**config.mk**
```make
export PLATFORM = asap7
export DESIGN_NAME = tx_char_framer_flat
export DESIGN_NICKNAME = d
export VERILOG_FILES = /design/src/rtl/tx_char_framer_if.sv /design/src/rtl/tx_char_framer.sv /design/src/flat_wrapper.sv
export SDC_FILE = /design/constraint.sdc
export NUM_CORES = 1
export LEC_CHECK = 0
export BUFFER_PORTS_ARGS = -buffer_cell BUFx2_ASAP7_75t_R
export CAP_MARGIN = 20
export CORE_ASPECT_RATIO = 1.4
export CORE_UTILIZATION = 45
export CORNER = TC
export CTS_BUF_LIST = BUFx4_ASAP7_75t_R
export DETAILED_ROUTE_END_ITERATION = 8
export PLACE_DENSITY = 0.78
export RECOVER_POWER = 50
export SYNTH_ARGS = -nofsm -noshare
export SYNTH_HDL_FRONTEND = slang
export SYNTH_SLANG_ARGS = --single-unit
```
**constraint.sdc**
```tcl
# times in ps, capacitances in fF
create_clock -name tx_clk -period 590 [get_ports tx_clk]
set_input_delay 88.5 -clock tx_clk [delete_from_list [all_inputs] [get_ports tx_clk]]
set_output_delay 88.5 -clock tx_clk [all_outputs]
set_load 5 [all_outputs]
```
**src/rtl/tx_char_framer_if.sv**
```systemverilog
// Link-side port bundle of the SpaceWire transmit character framer.
// The master drives permission and character requests; the slave (the
// framer) returns handshakes and the serial bit stream.
interface tx_char_framer_if;
    logic [1:0] mode;
    logic       fct_req;
    logic       fct_ack;
    logic       data_valid;
    logic [8:0] data_char;
    logic       data_ready;
    logic       tx_bit;
    logic       tx_active;

    modport master (
        output mode, fct_req, data_valid, data_char,
        input  fct_ack, data_ready, tx_bit, tx_active
    );

    modport slave (
        input  mode, fct_req, data_valid, data_char,
        output fct_ack, data_ready, tx_bit, tx_active
    );
endinterface

```
**src/rtl/tx_char_framer.sv**
```systemverilog
// SpaceWire transmit character framer.
// Picks FCT / N-char / NULL at each character boundary, attaches odd parity
// and shifts the character out LSB-first, one bit per tx_clk, without gaps.
//
// Channel state (no explicit FSM encoding; the bit counter is the state):
//   r_cnt == 0      | silent, tx_active low, every cycle is a boundary
//   r_cnt == 1      | last bit of a character on tx_bit (boundary)
//   r_cnt 2..10     | mid-character, bits still to come
module tx_char_framer (
    input  logic             tx_clk,
    input  logic             rst,
    tx_char_framer_if.slave  bus
);

    localparam logic [3:0] LEN_DATA = 4'd10;
    localparam logic [3:0] LEN_CTRL = 4'd4;
    localparam logic [3:0] LEN_NULL = 4'd8;

    logic [9:0] r_shift;
    logic [3:0] r_cnt;
    logic       r_active;
    logic       r_prev_x;

    logic       w_silent;
    logic       w_boundary;
    logic       w_can_pick;
    logic       w_sel_fct;
    logic       w_ready;
    logic       w_take_data;
    logic       w_marker_c1;
    logic       w_marker_c0;
    logic [9:0] w_load_vec;
    logic [3:0] w_load_len;
    logic       w_load_x;

    assign w_silent   = (r_cnt == 4'd0);
    assign w_boundary = (r_cnt <= 4'd1);

    // The first character out of silence is always a NULL, so FCT and
    // N-chars are only considered at boundaries of a running link.
    assign w_can_pick  = !rst && w_boundary && !w_silent;
    assign w_sel_fct   = w_can_pick && bus.mode[1] && bus.fct_req;
    assign w_ready     = w_can_pick && (bus.mode == 2'd3) && !(bus.mode[1] && bus.fct_req);
    assign w_take_data = w_ready && bus.data_valid;

    // Marker codes: EOP = c1c0 01, EEP = c1c0 10
    assign w_marker_c1 = bus.data_char[0];
    assign w_marker_c0 = ~bus.data_char[0];

    // Build the next character. Bit 0 goes out first (parity), bit 1 is the
    // flag, payload follows. Control parity = prev_x, data parity = ~prev_x.
    always_comb begin
        w_load_vec = {2'b00, 1'b0, 1'b0, 1'b1, 1'b0, 1'b1, 1'b1, 1'b1, r_prev_x};
        w_load_len = LEN_NULL;
        w_load_x   = 1'b0;
        if (w_sel_fct) begin
            w_load_vec = {6'b000000, 1'b0, 1'b0, 1'b1, r_prev_x};
            w_load_len = LEN_CTRL;
            w_load_x   = 1'b0;
        end else if (w_take_data) begin
            if (bus.data_char[8]) begin
                w_load_vec = {6'b000000, w_marker_c0, w_marker_c1, 1'b1, r_prev_x};
                w_load_len = LEN_CTRL;
                w_load_x   = 1'b1;
            end else begin
                w_load_vec = {bus.data_char[7:0], 1'b0, ~r_prev_x};
                w_load_len = LEN_DATA;
                w_load_x   = ^bus.data_char[7:0];
            end
        end
    end

    // Shift/count datapath: load at boundaries, otherwise shift one bit out.
    always_ff @(posedge tx_clk) begin
        if (rst) begin
            r_shift  <= 10'd0;
            r_cnt    <= 4'd0;
            r_active <= 1'b0;
            r_prev_x <= 1'b0;
        end else if (w_boundary) begin
            if (bus.mode == 2'd0) begin
                r_shift  <= 10'd0;
                r_cnt    <= 4'd0;
                r_active <= 1'b0;
                r_prev_x <= 1'b0;
            end else begin
                r_shift  <= w_load_vec;
                r_cnt    <= w_load_len;
                r_active <= 1'b1;
                r_prev_x <= w_load_x;
            end
        end else begin
            r_shift <= {1'b0, r_shift[9:1]};
            r_cnt   <= r_cnt - 4'd1;
        end
    end

    assign bus.tx_bit     = r_shift[0];
    assign bus.tx_active  = r_active;
    assign bus.fct_ack    = w_sel_fct;
    assign bus.data_ready = w_ready;

endmodule

```
**src/flat_wrapper.sv**
```systemverilog
// flat-port wrapper written by rule: the top's interface ports become plain ports
module tx_char_framer_flat 
  (tx_clk, rst, bus_mode, bus_fct_req, bus_data_valid, bus_data_char, bus_fct_ack, bus_data_ready, bus_tx_bit, bus_tx_active);
  tx_char_framer_if bus_i ();
  input  logic tx_clk;
  input  logic rst;
  input wire logic [$bits(bus_i.mode)-1:0] bus_mode;
  input wire logic [$bits(bus_i.fct_req)-1:0] bus_fct_req;
  input wire logic [$bits(bus_i.data_valid)-1:0] bus_data_valid;
  input wire logic [$bits(bus_i.data_char)-1:0] bus_data_char;
  output wire logic [$bits(bus_i.fct_ack)-1:0] bus_fct_ack;
  output wire logic [$bits(bus_i.data_ready)-1:0] bus_data_ready;
  output wire logic [$bits(bus_i.tx_bit)-1:0] bus_tx_bit;
  output wire logic [$bits(bus_i.tx_active)-1:0] bus_tx_active;
  assign bus_i.mode = bus_mode;
  assign bus_i.fct_req = bus_fct_req;
  assign bus_i.data_valid = bus_data_valid;
  assign bus_i.data_char = bus_data_char;
  assign bus_fct_ack = bus_i.fct_ack;
  assign bus_data_ready = bus_i.data_ready;
  assign bus_tx_bit = bus_i.tx_bit;
  assign bus_tx_active = bus_i.tx_active;
  tx_char_framer u_core (.tx_clk(tx_clk), .rst(rst), .bus(bus_i));
endmodule
```
==> metrics, run 1 <==
hpwl dp=184 um; startpoint types=flop; Synth Cell Area=12.9 um2; total wire length=228 um; ys async rst share=0; Tcrit/Tclk final=0.646; hold buffers post-CTS=0; std cell rows=23; input/output buffers=18; post-CTS sizing=0; Setup Buffers After CTS=0; post-route ant nets=0; DR vias/cell=5.70; drt first pass iters=3; Reg clk slew, reported paths=19 ps; CTS Sinks=16; setup TNS=0 ps; Synth warnings=1; worst slack, placed=264 ps; syn avg cell area=0.136 um2; NumNets Final=129; Synth Net Count=110; FF-to-FF setup slack=277 ps; peak supply drop=0.00289 V; clock skew=2.25 ps; Hold Path Class=in -> reg; global route total overflow=0; Crit Path Max Fanout=9; slew at the pin closest to its max-slew limit=81.1 ps; Clock Tree Root=BUFx4; Initial Util=0.463; share of layout cells above drive strength 1=0.429; P per Cell Area=9500 nW/um2; PnR worst setup slack=209 ps; Antenna diodes=0; I/O pin count=19; Req. time, crit path=501 ps; via count=901; largest net degree at the start of global routing=14; Synth Instances=95; first-pass GRT wire length=373 um; drt first-iter violations=12; overall power=143 uW; maxcap violations=0; CP Class=reg -> out; reg-to-reg critical path endpoint=u_core.r_shift[0]; Slew HR=0.746; CP Capture Type=primary output; Max H-tree Level=1; Clock Latency Late Sink=50 ps; chip height=8.33 um; Final Slew Violations=0; Final setup viols=0; CTS tree=done; RSZ-0062 raised after global routing=false; GRT Overall Usage=0.0556; status=complete, no violations; register area share after synthesis=0.362; critical path arrival=293 ps; die area=54.3 um2; Lkg Pwr=11.9 nW; FF-to-FF Start=u_core.r_cnt[1]; total CTS buffers=3; Unique masters post-synth=26; GP Congestion=0.529; DR WL/cell=1.44 um; CTS Buffer Depth=2; DRC violations left=0; Min-Delay Endpoint=u_core.r_shift[3]; area delta synth->final=17.0%; vias in the first global route=910; hold path startpoint=rst; die width=6.52 um; flops & latches, synth=16; worst hold path depth=2; hold violation total from the final report=0; Top FF cell, synth=DFFHQNx1; Core Region=27.8 um2; post-layout min period=381 ps; Max Clk Rate=2620 MHz; Worst R2R Path Depth=5
[final cells by class]
cell class,instances,area [um2]
fill,151,12.8
timing repair buffer,18,1.31
inverter,12,0.525
sequential,16,4.67
clock buffer,3,0.306
tap,46,1.34
multi-input combinational,63,6.93
[cells in the mapped netlist, types with 3 or more instances]
master,n,area (um2)
AND2x2,9,0.787
AND3x1,6,0.525
AO21x1,5,0.437
AO22x1,4,0.525
AOI21x1,4,0.467
DFFHQNx1,16,4.67
INVx1,12,0.525
NAND2x1,3,0.262
NOR2x1,5,0.437
OA21x2,5,0.510
XNOR2x2,6,0.962
[power by group]
group          leakage [nW]  internal (mW)  switching (mW)
Combinational          7.96         0.0338          0.0326
Sequential             3.57         0.0486         0.00927
Clock                 0.358        0.00923         0.00974
[cell families after synthesis]
kind of cell              Yosys count  share of synthesized area
xor gates and xnor gates            7                     0.0871
buffers and inverters              16                     0.0826
and+or+nand+nor                    32                      0.252
AOI/OAI and AO/OA                  24                      0.216
DFF                                16                      0.362
[registers in the layout (all words and copies together), names as in the netlist]
name                  flops
u_core.bus.tx_active      1
u_core.r_cnt              4
u_core.r_prev_x           1
u_core.r_shift           10
[through the flow]
step           utilization  cell area [um2]  std cells  hold WS (ps)
2_1_floorplan            -             12.9         95          63.4
3_3_place_gp         0.539             15.0        155          65.0
3_5_place_dp         0.539             15.0        155          65.8
4_1_cts              0.550             15.3        158          59.2
5_1_grt              0.542             15.1        158          58.7
6_report             0.542             15.1        158          58.8
[worst max-delay path by stage]
| stage | start | to | slack (ps) | cells past startpoint |
|---|---|---|---|---|
| after global routing | u_core.r_cnt[1] | bus_fct_ack | 202 | 4 |
| final | u_core.r_cnt[1] | bus_fct_ack | 209 | 4 |
| after floorplan | rst | u_core.r_shift[0] | 293 | 6 |
| after global placement | u_core.r_cnt[1] | bus_fct_ack | 267 | 4 |
| after detailed placement | u_core.r_cnt[1] | bus_fct_ack | 264 | 4 |
| after CTS | u_core.r_cnt[1] | bus_fct_ack | 207 | 4 |
[cell usage in the layout, fill, tap and decap left out, drive strengths merged]
cell	netlist	final
NAND3	1	1
AND2	10	10
AOI21	4	4
OR2	2	2
OAI22	2	2
AND5	3	3
AO221	2	2
AO22	4	4
BUF	4	21
INV	12	12
XOR2	1	1
AND3	6	6
AO21	5	5
OA21	5	5
OR3	1	1
DFFHQN	16	16
NOR2	5	5
XNOR2	6	6
AND4	1	1
NAND2	3	3
AO32	2	2
[critical path: stages (launching register included)]
cell and delay (ps):
DFFHQNx1 76, AND3x1 61, AND3x1 49, AND2x2 29, BUFx2 27
[per-layer routing]
| layer | global-route usage | up-vias | routed length, um |
|---|---|---|---|
| M6 | 0 | 0 | 0 |
| M3 | 0.128 | 50 | 124 |
| M2 | 0.0840 | 481 | 70 |
| M7 | 0 | - | 0 |
| M4 | 0.0303 | 10 | 21 |
| M5 | 0.0261 | 0 | 10 |
| M1 | - | 360 | - |
(Power assumes the default switching activity.)
==> run 2, diff against run 1 <==
--- a/config.mk
+++ b/config.mk
@@ -5,6 +5,7 @@
 export SDC_FILE = /design/constraint.sdc
 export NUM_CORES = 1
 export LEC_CHECK = 0
+export ABC_AREA = 1
 export BUFFER_PORTS_ARGS = -buffer_cell BUFx2_ASAP7_75t_R
 export CAP_MARGIN = 20
 export CORE_ASPECT_RATIO = 1.4
==> constraint.sdc (replaced) <==
# times in ps, capacitances in fF
create_clock -name tx_clk -period 370 [get_ports tx_clk]
set_input_delay 55.5 -clock tx_clk [delete_from_list [all_inputs] [get_ports tx_clk]]
set_output_delay 55.5 -clock tx_clk [all_outputs]
set_load 5 [all_outputs]
==> run 2 against run 1 <==
Register-to-register slack worse by 200 ps. Sequential share of layout area down 0.84 points. Synthesized cell count up 4.2%.
==> metrics, run 2 <==
Cell Int Power=139 uW (was 91.7 uW); most frequent cells in the layout=BUFx2, DFFHQNx1, INVx1, NOR2x1, OA21x2 (was BUFx2, DFFHQNx1, INVx1, AND2x2); GP Congestion=0.483 (was 0.529); Unique masters post-synth=21 (was 26); Core Region=28.2 um2 (was 27.8 um2); DRC violations left=0 (unchanged); Clock Latency Late Sink=50 ps (about the same); startpoint types=flop (unchanged); input/output buffers=18 (unchanged); DR WL/cell=1.28 um (was 1.44 um); main area contributors after synthesis=DFFHQNx1, XOR2x2, AOI21x1 (was DFFHQNx1, XNOR2x2, AND2x2); critical path arrival=260 ps (was 293 ps); Req. time, crit path=315 ps (was 501 ps); hold buffers post-CTS=0 (unchanged); hpwl dp=176 um (was 184 um); DR vias/cell=5.07 (was 5.70); chip height=8.39 um (was 8.33 um); first-pass GRT wire length=347 um (was 373 um); GRT Overall Usage=0.0520 (was 0.0556); Clock Tree Root=BUFx4 (unchanged); register area share after synthesis=0.356 (was 0.362); Largest Register=u_core.r_shift (unchanged); slew at the pin closest to its max-slew limit=94.0 ps (was 81.1 ps); Lkg Pwr=12.7 nW (was 11.9 nW); setup TNS=0 ps (unchanged); RSZ-0062 raised after global routing=false (unchanged); Final setup viols=0 (unchanged); area delta synth->final=18.1% (was 17.0%); overall power=221 uW (was 143 uW); Setup Buffers After CTS=0 (unchanged); CP Class=reg -> out (unchanged); Slew HR=0.706 (was 0.746); Synth Cell Area=13.1 um2 (was 12.9 um2); std cell rows=23 (unchanged); Clock power frac=0.136 (was 0.132); Final Core Density=0.550 (was 0.542); most common cell in the netlist=DFFHQNx1 (unchanged); highest metal used=M5 (unchanged); via count=827 (was 901); hold violation total from the final report=0 (unchanged); CP Capture Type=primary output (unchanged); post-CTS sizing=0 (unchanged); Reg power frac=0.387 (was 0.404); Synth top cells by count=DFFHQNx1, NOR2x1, INVx1, OA21x2 (was DFFHQNx1, INVx1, AND2x2, AND3x1, XNOR2x2); Synth Instances=99 (was 95); I/O pin count=19 (unchanged); post-route ant nets=0 (unchanged); P per Cell Area=14300 nW/um2 (was 9500 nW/um2); Hold Path Class=in -> reg (unchanged); share of the synthesized area in the top cell type=0.356 (was 0.362); Synth warnings=1 (unchanged); M3 WL post-DR=109 um (was 124 um); Reg clk slew, reported paths=19 ps (about the same); flops & latches, synth=16 (unchanged); Top FF cell, synth=DFFHQNx1 (unchanged); Max H-tree Level=1 (unchanged); peak supply drop=0.00630 V (was 0.00289 V); most common cell after layout, fill and taps aside=BUFx2 (unchanged); area leader, netlist=DFFHQNx1 (unchanged); total wire length=209 um (was 228 um); Switching Share=0.372 (was 0.360); maxcap violations=0 (unchanged); status=complete, no violations (unchanged); syn avg cell area=0.133 um2 (was 0.136 um2); multi-input logic area=7.39 um2 (was 6.93 um2); Fillers=156 (was 151); CTS tree=done (unchanged); Sw Pwr=82.2 uW (was 51.6 uW); Antenna diodes=0 (unchanged); combinational share of power=0.477 (was 0.463); NumNets Final=134 (was 129); vias in the first global route=873 (was 910); max reg flops=10 (unchanged); CTS Sinks=16 (unchanged); Final Slew Violations=0 (unchanged); die area=55.1 um2 (was 54.3 um2); total CTS buffers=3 (unchanged); CTS Buffer Depth=2 (unchanged); Max Clk Rate=3170 MHz; drt first pass iters=2 (was 3); drt first-iter violations=16 (was 12); post-layout min period=316 ps; Synth Net Count=114 (was 110); Worst R2R Path Depth=7 (was 5); Tcrit/Tclk final=0.853; register area=4.67 um2 (unchanged); worst hold path depth=2 (unchanged); WL M2=66 um (was 70 um); global route total overflow=0 (unchanged); Initial Util=0.466 (was 0.463); die width=6.56 um (was 6.52 um); M4 wire length=18 um (was 21 um); largest net degree at the start of global routing=12 (was 14); ys async rst share=0 (unchanged); top flop regs=u_core.r_shift: 10 flops, u_core.r_cnt: 4 flops (unchanged); clock skew=2.10 ps (was 2.25 ps); Crit Path Max Fanout=7 (was 9); share of layout cells above drive strength 1=0.436 (was 0.429)
## run 2: changes by cell type in the layout (fill, tap and decap cells not counted), moves of 4 or more
| cell | before | now |
|---|---|---|
| NOR2x1 | 5 | 11 |
| AO22x1 | 4 | 0 |
| AOI21x1 | 4 | 8 |
| XOR2x2 | 1 | 7 |
| OA21x2 | 5 | 9 |
| XNOR2x2 | 6 | 0 |
## run 2: stage by stage
stage | hold slack [ps] | area, um2 | cells | worst slack, ps
final | 25.3 | 15.5 | 163 | 54.5
after global routing | 25.2 | 15.5 | 163 | 44.5
after CTS | 24.8 | 15.8 | 163 | 57.5
after detailed placement | 70.0 | 15.5 | 160 | 109
after global placement | 69.4 | 15.5 | 160 | 117
after floorplan | 62.5 | 13.1 | 99 | 126
## run 2: final cells by class
class / instances / area share
timing repair buffer: 18 / 0.0847
clock buffer: 3 / 0.0198
inverter: 11 / 0.0310
sequential: 16 / 0.301
multi-input combinational: 69 / 0.477
tap: 46 / 0.0865
## run 2: critical path, stage by stage (launching register included)
cell and delay (ps):
DFFHQNx1 67, NAND3x1 50, NOR2x2 25, INVx1 21, NOR2x1 16, BUFx2 30
## run 2: per-layer routing
metal | GRT usage | up-vias
M1 | - | 353
M2 | 0.0829 | 417
M3 | 0.114 | 42
M4 | 0.0255 | 15
M5 | 0.0305 | 0
M6 | 0 | 0
M7 | 0 | -
## run 2: cells by family after synthesis
group                  Yosys count  synth area share
AO/OA/AOI/OAI                   26             0.210
XOR/XNOR                         7            0.0856
buffers and inverters           14            0.0567
flip-flops                      16             0.356
AND/OR/NAND/NOR                 36             0.292
## run 2: power by group through the flow
| stage | Combinational [mW] | Clock [mW] | Sequential (mW) |
|---|---|---|---|
| final | 0.105 | 0.0300 | 0.0856 |
| after global routing | 0.111 | 0.0319 | 0.0866 |
| after CTS | 0.109 | 0.0305 | 0.0880 |
| after detailed placement | 0.108 | 0 | 0.0902 |
| after global placement | 0.107 | 0 | 0.0897 |
| after floorplan | 0.0954 | 0 | 0.0889 |
## run 2: path summary, 6_finish.rpt
check | to | slack [ps] | from
worst min-delay path | u_core.r_prev_x | 25 | rst
worst max-delay path | bus_fct_ack | 54 | u_core.r_cnt[1]
worst max register to register | u_core.r_shift[5] | 77 | u_core.r_cnt[1]
worst min register to register | u_core.r_shift[5] | 69 | u_core.r_shift[6]
==> run 3, diff against run 2 <==
==> constraint.sdc (replaced) <==
# times in ps, capacitances in fF
create_clock -name tx_clk -period 387 [get_ports tx_clk]
set_input_delay 58.05 -clock tx_clk [delete_from_list [all_inputs] [get_ports tx_clk]]
set_output_delay 58.05 -clock tx_clk [all_outputs]
set_load 5 [all_outputs]
==> run 3 against run 2 <==
Core utilization grew 0.21 points. Count of clock-buffer cells in the layout is the same. Sequential share of layout area shrank 0.11 points. Final cell count grew 0.61%. First-iteration DRC count shrank 75%. Wire length grew 7.7%. Critical path depth is the same. Hold slack gained 0.49 ps.
==> metrics, run 3 (synthesized netlist as in run 2, its figures left out) <==
status=complete, no violations (unchanged); Crit Path Max Fanout=7 (unchanged); Req. time, crit path=329 ps (was 315 ps); highest metal used=M5 (unchanged); largest net degree at the start of global routing=12 (unchanged); I/O pin count=19 (unchanged); DR vias/cell=5.10 (was 5.07); input/output buffers=18 (unchanged); Clock Tree Root=BUFx4 (unchanged); M3 WL post-DR=121 um (was 109 um); DR WL/cell=1.37 um (was 1.28 um); hold buffers post-CTS=0 (unchanged); CP Capture Type=primary output (unchanged); area delta synth->final=18.6% (was 18.1%); startpoint types=flop (unchanged); via count=837 (was 827); vias in the first global route=893 (was 873); RSZ-0062 raised after global routing=false (unchanged); Final setup viols=0 (unchanged); post-route ant nets=0 (unchanged); most frequent cells in the layout=BUFx2, DFFHQNx1, INVx1, NOR2x1, OA21x2 (unchanged); Antenna diodes=0 (unchanged); max reg flops=10 (unchanged); Sw Pwr=80.4 uW (was 82.2 uW); NumNets Final=134 (unchanged); final non-filler cell total=164 (was 163); Largest Register=u_core.r_shift (unchanged); GP Congestion=0.479 (was 0.483); Max H-tree Level=1 (unchanged); CP Class=reg -> out (unchanged); total wire length=225 um (was 209 um); peak supply drop=0.00635 V (was 0.00630 V); die width=6.56 um (unchanged); clock skew=2.14 ps (was 2.10 ps); hold violation total from the final report=0 (unchanged); share of layout cells above drive strength 1=0.441 (was 0.436); Clock power frac=0.145 (was 0.136); Tcrit/Tclk final=0.825; drt first-iter violations=4 (was 16); Slew HR=0.712 (was 0.706); std cell rows=23 (unchanged); Final Slew Violations=0 (unchanged); Hold Path Class=in -> reg (unchanged); M4 wire length=16 um (was 18 um); Clock Latency Late Sink=51 ps (was 50 ps); Reg power frac=0.383 (was 0.387); Cell Int Power=133 uW (was 139 uW); Switching Share=0.376 (was 0.372); chip height=8.39 um (unchanged); post-CTS sizing=0 (unchanged); most common cell after layout, fill and taps aside=BUFx2 (unchanged); hpwl dp=183 um (was 176 um); dpl cells=160 (unchanged); first-pass GRT wire length=379 um (was 347 um); global route total overflow=0 (unchanged); post-layout min period=319 ps; maxcap violations=0 (unchanged); Reg clk slew, reported paths=20 ps (was 19 ps); DRC violations left=0 (unchanged); P per Cell Area=13700 nW/um2 (was 14300 nW/um2); die area=55.1 um2 (unchanged); Max Clk Rate=3130 MHz; total CTS buffers=3 (unchanged); GRT Overall Usage=0.0564 (was 0.0520); setup TNS=0 ps (unchanged); critical path arrival=261 ps (was 260 ps); CTS Sinks=16 (unchanged); Fillers=156 (unchanged); Setup Buffers After CTS=0 (unchanged); Lkg Pwr=12.8 nW (was 12.7 nW); combinational share of power=0.472 (was 0.477); CTS tree=done (unchanged); drt first pass iters=2 (unchanged); WL M2=73 um (was 66 um); Core Region=28.2 um2 (unchanged); top flop regs=u_core.r_shift: 10 flops, u_core.r_cnt: 4 flops (unchanged); CTS Buffer Depth=2 (unchanged); slew at the pin closest to its max-slew limit=92.3 ps (was 94.0 ps); Initial Util=0.466 (unchanged)
-- run 3: power groups by stage --
stage	registers [mW]	logic, mW	clock network, mW
after floorplan	0.0850	0.0913	0
after global placement	0.0858	0.102	0
after CTS	0.0841	0.104	0.0311
after global routing	0.0829	0.105	0.0322
after detailed placement	0.0862	0.103	0
final	0.0818	0.101	0.0310
-- run 3: metal layers --
metal  global-route usage  vias up
M1                      -      354
M2                 0.0966      438
M4                 0.0247       14
M7                      0        -
M6                      0        0
M3                  0.123       31
M5                 0.0305        0
-- run 3: path summary, 6_finish.rpt --
check | from | endpoint | slack, ps | depth (start not counted)
setup / recovery | u_core.r_cnt[1] | bus_fct_ack | 68 | 5
hold / removal | rst | u_core.r_shift[0] | 26 | 2
setup reg to reg | u_core.r_cnt[1] | u_core.r_shift[5] | 94 | 7
hold reg to reg | u_core.r_shift[4] | u_core.r_shift[3] | 70 | 2
-- run 3: critical path: stages, from the launching register on --
cell and delay, ps:
DFFHQNx1 68, NAND3x1 50, NOR2x2 25, INVx1 21
NOR2x1 16, BUFx2 30
-- run 3: final cells by class --
type / count / area (um2) / area share
repair buffers: 18 / 1.31 / 0.0843
well taps: 46 / 1.34 / 0.0862
flip-flops and latches: 16 / 4.67 / 0.300
inverters: 11 / 0.481 / 0.0309
clock inverters: 1 / 0.0583 / 0.00375
clock buffers: 3 / 0.306 / 0.0197
multi-input cells: 69 / 7.39 / 0.475
-- run 3: per-stage QoR --
| stage | instance area (um2) | hold slack [ps] | power [mW] | setup WS (ps) | util |
|---|---|---|---|---|---|
| 6_report | 15.6 | 25.8 | 0.214 | 67.5 | 0.552 |
| 5_1_grt | 15.6 | 26.7 | 0.220 | 59.8 | 0.552 |
| 4_1_cts | 15.9 | 26.1 | 0.219 | 71.9 | 0.565 |
| 3_5_place_dp | 15.5 | 70.2 | 0.190 | 127 | 0.552 |
| 3_3_place_gp | 15.5 | 69.2 | 0.188 | 130 | 0.552 |
| 2_1_floorplan | 13.1 | 65.1 | 0.176 | 143 | - |
